File: config.mk
export PLATFORM = ihp-sg13g2
export DESIGN_NAME = pwm_audio_mc
export DESIGN_NICKNAME = d
export VERILOG_FILES = /design/src/rtl/pwm_audio_mc.sv
export SDC_FILE = /design/constraint.sdc
export NUM_CORES = 1
export LEC_CHECK = 0
export BUFFER_PORTS_ARGS = -buffer_cell sg13g2_buf_2
export CAP_MARGIN = 20
export CORE_UTILIZATION = 59
export CTS_CLUSTER_DIAMETER = 200
export CTS_CLUSTER_SIZE = 6
export DETAILED_ROUTE_END_ITERATION = 10
export MAX_ROUTING_LAYER = Metal4
export PLACE_DENSITY = 0.82
export SYNTH_ARGS = -nofsm -noshare
export SYNTH_HDL_FRONTEND = slang
export SYNTH_SLANG_ARGS = --single-unit
export TNS_END_PERCENT = 50
File: constraint.sdc
create_clock -name clk -period 2.1 [get_ports clk]
set_clock_uncertainty 0.1 [all_clocks]
set_input_delay 0 -clock clk [delete_from_list [all_inputs] [get_ports clk]]
set_output_delay 0 -clock clk [all_outputs]
set_load 0.02 [all_outputs]
File: src/rtl/pwm_audio_mc.sv
// pwm_audio_mc -- multi-channel PWM audio DAC back end.
//
// Accepts one packed sample word per frame (all channels) over a valid/ready
// handshake and holds it in a one-deep pending buffer. At each frame boundary
// the pending word becomes the active duty set. One registered PWM output is
// driven per channel. The period and the edge/centre mode are sampled at the
// frame boundary, so changes made mid-frame only take effect in the next frame.
//
// Ports:
//   clk        clock
//   rst_n      synchronous active-low reset
//   en         run enable; when low the counter parks at 0 and outputs go low
//   mode       0 = edge-aligned, 1 = centre-aligned (sampled at frame boundary)
//   period     frame period P (sampled at frame boundary)
//   s_valid    sample word valid
//   s_ready    high while the pending buffer is empty
//   s_data     channel i duty in bits [i*WIDTH +: WIDTH]
//   pwm_out    per-channel PWM outputs, registered
//   frame_tick one-cycle pulse in the first cycle of each frame
//   underrun   one-cycle pulse when a frame starts without a fresh sample
module pwm_audio_mc #(
   parameter int WIDTH  = 8,
   parameter int NUM_CH = 2
) (
   input  logic                    clk,
   input  logic                    rst_n,
   input  logic                    en,
   input  logic                    mode,
   input  logic [WIDTH-1:0]        period,
   input  logic                    s_valid,
   output logic                    s_ready,
   input  logic [NUM_CH*WIDTH-1:0] s_data,
   output logic [NUM_CH-1:0]       pwm_out,
   output logic                    frame_tick,
   output logic                    underrun
);

   typedef enum logic {DIR_UP = 1'b0, DIR_DOWN = 1'b1} dir_t;

   localparam logic [WIDTH-1:0] ONE = WIDTH'(1);

   logic [WIDTH-1:0]        cnt, cnt_nxt;
   dir_t                    dir, dir_nxt;
   logic [WIDTH-1:0]        per_a;
   logic                    mode_a;
   logic [NUM_CH*WIDTH-1:0] duty;
   logic [NUM_CH*WIDTH-1:0] pend;
   logic                    pend_valid;
   logic                    wrap;
   logic                    take;
   logic [NUM_CH-1:0]       pwm_nxt;

   assign s_ready = !pend_valid;
   assign take    = s_valid && s_ready;

   // Counter next state. Edge mode ramps 0..per_a. Centre mode ramps up to
   // per_a and then back down to 1, so a frame has no repeated end values.
   // NOTE: every signal written here gets a default first, so no path can
   // leave one unassigned and infer a latch.
   always_comb begin
      cnt_nxt = cnt;
      dir_nxt = dir;
      wrap    = 1'b0;
      if (!en) begin
         cnt_nxt = '0;
         dir_nxt = DIR_UP;
      end else if (per_a == '0) begin
         wrap = 1'b1;
      end else if (!mode_a) begin
         if (cnt == per_a) wrap = 1'b1;
         else              cnt_nxt = cnt + ONE;
      end else if (dir == DIR_UP) begin
         if (cnt != per_a) begin
            cnt_nxt = cnt + ONE;
         end else if (per_a == ONE) begin
            // A two-count triangle has no room for a down leg.
            wrap = 1'b1;
         end else begin
            cnt_nxt = cnt - ONE;
            dir_nxt = DIR_DOWN;
         end
      end else begin
         if (cnt == ONE) wrap = 1'b1;
         else            cnt_nxt = cnt - ONE;
      end
      if (wrap) begin
         cnt_nxt = '0;
         dir_nxt = DIR_UP;
      end
   end

   always_comb begin
      pwm_nxt = '0;
      for (int i = 0; i < NUM_CH; i++) begin
         pwm_nxt[i] = en && (cnt < duty[i*WIDTH +: WIDTH]);
      end
   end

   // NOTE: reset is synchronous here, so it only takes effect on a clock edge;
   // the duty and pending words are reset too, because a stale sample must
   // never reach the outputs after a reset.
   // NOTE: all state below uses non-blocking assignments so every register
   // sees the pre-edge values of the others.
   always_ff @(posedge clk) begin
      if (!rst_n) begin
         cnt        <= '0;
         dir        <= DIR_UP;
         per_a      <= '0;
         mode_a     <= 1'b0;
         duty       <= '0;
         pend       <= '0;
         pend_valid <= 1'b0;
         pwm_out    <= '0;
         frame_tick <= 1'b0;
         underrun   <= 1'b0;
      end else begin
         cnt        <= cnt_nxt;
         dir        <= dir_nxt;
         pwm_out    <= pwm_nxt;
         frame_tick <= wrap;
         underrun   <= 1'b0;
         if (wrap) begin
            per_a  <= period;
            mode_a <= mode;
            if (pend_valid) begin
               duty       <= pend;
               pend_valid <= 1'b0;
            end else if (take) begin
               // A word arriving exactly on the boundary goes straight to the
               // active set instead of waiting a whole frame in the buffer.
               duty <= s_data;
            end else begin
               underrun <= 1'b1;
            end
         end else if (take) begin
            pend       <= s_data;
            pend_valid <= 1'b1;
         end
      end
   end

endmodule

==> reports/summary.md <==
For the global placer's final weighted congestion, the log shows 0.578. The first global-routing pass estimated 16800 microns of wire. Most common cell in the netlist: dfrbpq_1. The maximum count of clock buffers along a single path was 2; the highest cell delay on the worst timing path was 0.40 ns.

During tapcell insertion the tool placed 0 well taps. The path class of the tightest hold or removal check is register to register. The run gives 0 as the leftover overflow at the end of global routing. The kind of cell with the highest combined delay along the critical path is buffers and inverters. The tools report the total number of yosys warnings as 1.

The Metal4 wire length is 333 microns. After detailed routing, the wire length on Metal2 is 6070 microns. The run gives 0.768 as the final design utilization. The area enclosed by the die boundary was 17900 sq um.

Combined global-route utilization of all metal layers: 0.115. Setup violations remaining at the end of the flow were counted as 0. For this run, the leading register cell type out of synthesis is dfrbpq_1. Count of buffers inserted at the top-level ports: 33. The later pin in the worst-skew pair is clocked with a latency of 0.23 ns. The region available for standard cell placement spans 9300 sq um. The number of buffer and inverter instances along the worst setup path works out to 2.

The floorplan has 25 rows. The post-synthesis cell type with the largest combined area was dfrbpq_1. Pin count of the biggest net entering global routing: 9.

The vertical die dimension is 134 microns, and the number of pins exceeding their max-slew limit in the final report is 0. For the number of antenna violations at the first check in global routing, the log shows 0. The number of storage elements in the synthesis netlist is 55. The smallest clock period supported by the final layout is computed as 1.93 ns. The fraction of layout cells with a size suffix above 1 came out at 0.128. Clock tree synthesis inserted a total of 9 buffers. The critical path in this run is classified as register to register. The number of nets at the end of the flow is 529, and the starting utilization of the core area is 0.621. The area share of the leading cell type in the synthesized netlist is 0.467. The number of different library cells used by synthesis comes to 32. The tools report the cell area after synthesis as 5780 sq um.

The repair_antennas step left the layout with diodes totalling 0. STA classifies the critical path startpoint as a register. The clock drives 55 sinks. The worst max-slew margin expressed relative to the limit was 0.903.

VDD sags by at most 5.13 mV. The pre-antenna-repair detailed-routing pass consisted of 4 iterations. The cell with the largest stage delay on the worst path is dlygate4sd3_1. The area added between synthesis and finish was 23.7%. The number of max-fanout violations in the final report came out at 0.

For the violation count after the first detailed-routing iteration, the log shows 210. Clock tree synthesis selected as its root buffer the cell buf_4. Summed over all cells, the static leakage comes to 179 nW. The via count of the first global-routing pass was 2740.

In the final timing run, aggregate negative setup slack is 0 ns. TritonCTS built the clock tree. Timing would allow up to 0.519 GHz.

The max capacitance violation total was 0. The commonest cells after synthesis are dfrbpq_1 (55), nand2_1 (36), nor2_1 (29). In this run the horizontal extent of the chip is 134 microns. Setup repair after global routing left no endpoint under its margin.

The detail route stage leaves a number of antenna-violating nets equal to 0. The number of endpoints with negative hold slack in the final report is 0, and the average footprint of a synthesized cell is 16.0 sq um. Power spread over the standard cell area amounts to 489 nW/um^2.

The tools report the critical path endpoint category as a register. After filler insertion, the fill cell instance count of the layout stands at 391. The flow ran to the end, and the final reports show no timing, DRC or antenna violations. The count of vias placed by the detailed router came out at 2724.

The wire length reported by the detailed router came out at 10200 microns. After clock tree synthesis, the clock-pin slew on the worst setup and hold paths is 0.05 ns. The peak fanout along the critical path was 6.

The final period utilization was 0.917. The tools report the number of primary I/O pins as 34. For this run, design rule violations remaining after detail routing come to 0. After synthesis, the cell types taking the most area are dfrbpq_1 (47%), mux2_1 (6.0%), nand2_1 (4.5%).

The sequential fraction of the synthesis area came out at 0.467. Dividing the detail-routed wire length by the instance count gives 20.4 microns. After detailed routing, no signal wire sits above Metal4.

Walking the worst path, the cells encountered are xor2_1 -> nor4_2 -> and2_2 -> a21o_2 -> a21oi_2 -> buf_1 -> nand2b_1 -> a21oi_1 -> dlygate4sd3_1. For the pin with the worst max-slew slack, the measured transition is 0.242 ns. For the Metal3 routed wirelength, the log shows 3780 microns.

The tools report the maximum level of the CTS H-tree as 3. The cell count after synthesis came out at 362. Required time of the critical path: 2.11 ns. For the worst setup path, the data arrival time is 1.94 ns. The half-perimeter wire length after placement came out at 7420 microns. The per-cell via count in the routed design came out at 5.46.
-- through the flow --
| step | total power, mW | cell area [sq um] | instances | worst slack, ns | hold slack (ns) |
|---|---|---|---|---|---|
| after floorplan | 2.84 | 6170 | 416 | 0.654 | 0.00576 |
| after detailed placement | 3.05 | 6410 | 453 | 0.368 | 0.0807 |
| after global placement | 3.01 | 6410 | 453 | 0.429 | 0.0755 |
| after global routing | 3.69 | 7140 | 499 | 0.0208 | 0.210 |
| after CTS | 3.49 | 7120 | 498 | 0.0861 | 0.205 |
| final | 3.49 | 7140 | 499 | 0.173 | 0.213 |
-- layout by cell type (no fill, tap or decap) --
master and n:
or2_1 4, nor2_1 29, xor2_1 10, a21o_2 1, nor3_2 14, tiehi 55
nand2b_1 25, nor4_2 3, nand3_1 6, a221oi_1 3, mux2_1 19, and2_1 9
o21ai_1 18, dfrbpq_2 1, nor3_1 9, a21oi_1 21, a21oi_2 2, or3_1 1
inv_1 29, a21o_1 6, nor2b_1 22, buf_1 26, nor4_1 4, nand4_1 2
buf_2 33, and4_1 2, dfrbpq_1 54, nand2_1 36, xnor2_1 5, buf_4 9
dlygate4sd3_1 35, a22oi_1 5, and2_2 1
-- sequential cells by signal, summed over array words and instances (netlist names) --
signal and flops:
underrun 1, pend 16, pend_valid 1, duty 16, per_a 8, cnt 8
frame_tick 1, dir 1, mode_a 1, pwm_out 2
-- worst min-delay path, stage by stage (launching register included) --
cell and delay, ns:
dfrbpq_1 0.19, nand2b_1 0.04, a21oi_1 0.05
-- path summary, 6_finish.rpt --
path                    startpoint                     to  slack [ns]  cells past startpoint
max            cnt[1]$_SDFFE_PP0P_   pend[4]$_SDFFE_PN0P_        0.17                      9
min          pend[14]$_SDFFE_PN0P_  pend[14]$_SDFFE_PN0P_        0.21                      2
max reg2reg    cnt[1]$_SDFFE_PP0P_   pend[4]$_SDFFE_PN0P_        0.17                      9
min reg2reg  pend[14]$_SDFFE_PN0P_  pend[14]$_SDFFE_PN0P_        0.21                      2
-- kinds of logic after synthesis --
kind of cell	count (synthesis)	synth area share
AOI/OAI and AO/OA	56	0.0989
and+or+nand+nor	167	0.269
buffers and inverters	49	0.0669
other	1	0.00126
DFF	55	0.467
xor gates and xnor gates	15	0.0377
muxes	19	0.0597
-- cell type report --
cell class	instances	area, sq um	area share
Clock buffer	9	131	0.0183
Clock inverter	1	5.44	0.000762
Inverter	28	152	0.0213
Multi-Input combinational cell	257	2700	0.378
Sequential cell	55	2700	0.378
Tie cell	55	399	0.0559
Timing Repair Buffer	94	1060	0.148
-- metal layers --
metal   GRT usage  vias up
Metal1          -     1461
Metal2      0.234     1196
Metal3      0.110       67
Metal4    0.00131        0
Metal5          -        -
-- timing repair --
action | CTS | global route
setup endpoints to repair | 0 | 4
hold buffers | 35 | 0
endpoints found under the hold margin | 44 | 0
gates resized for setup | 0 | 2
setup buffers | 0 | 1
-- report_power, final --
part	total, mW	internal [mW]	switching, mW
Combinational	1.23	0.620	0.610
Sequential	1.89	1.77	0.116
Clock	0.375	0.160	0.215
Total	3.49	2.55	0.941
Note: power is estimated with default switching activity, not from simulation.
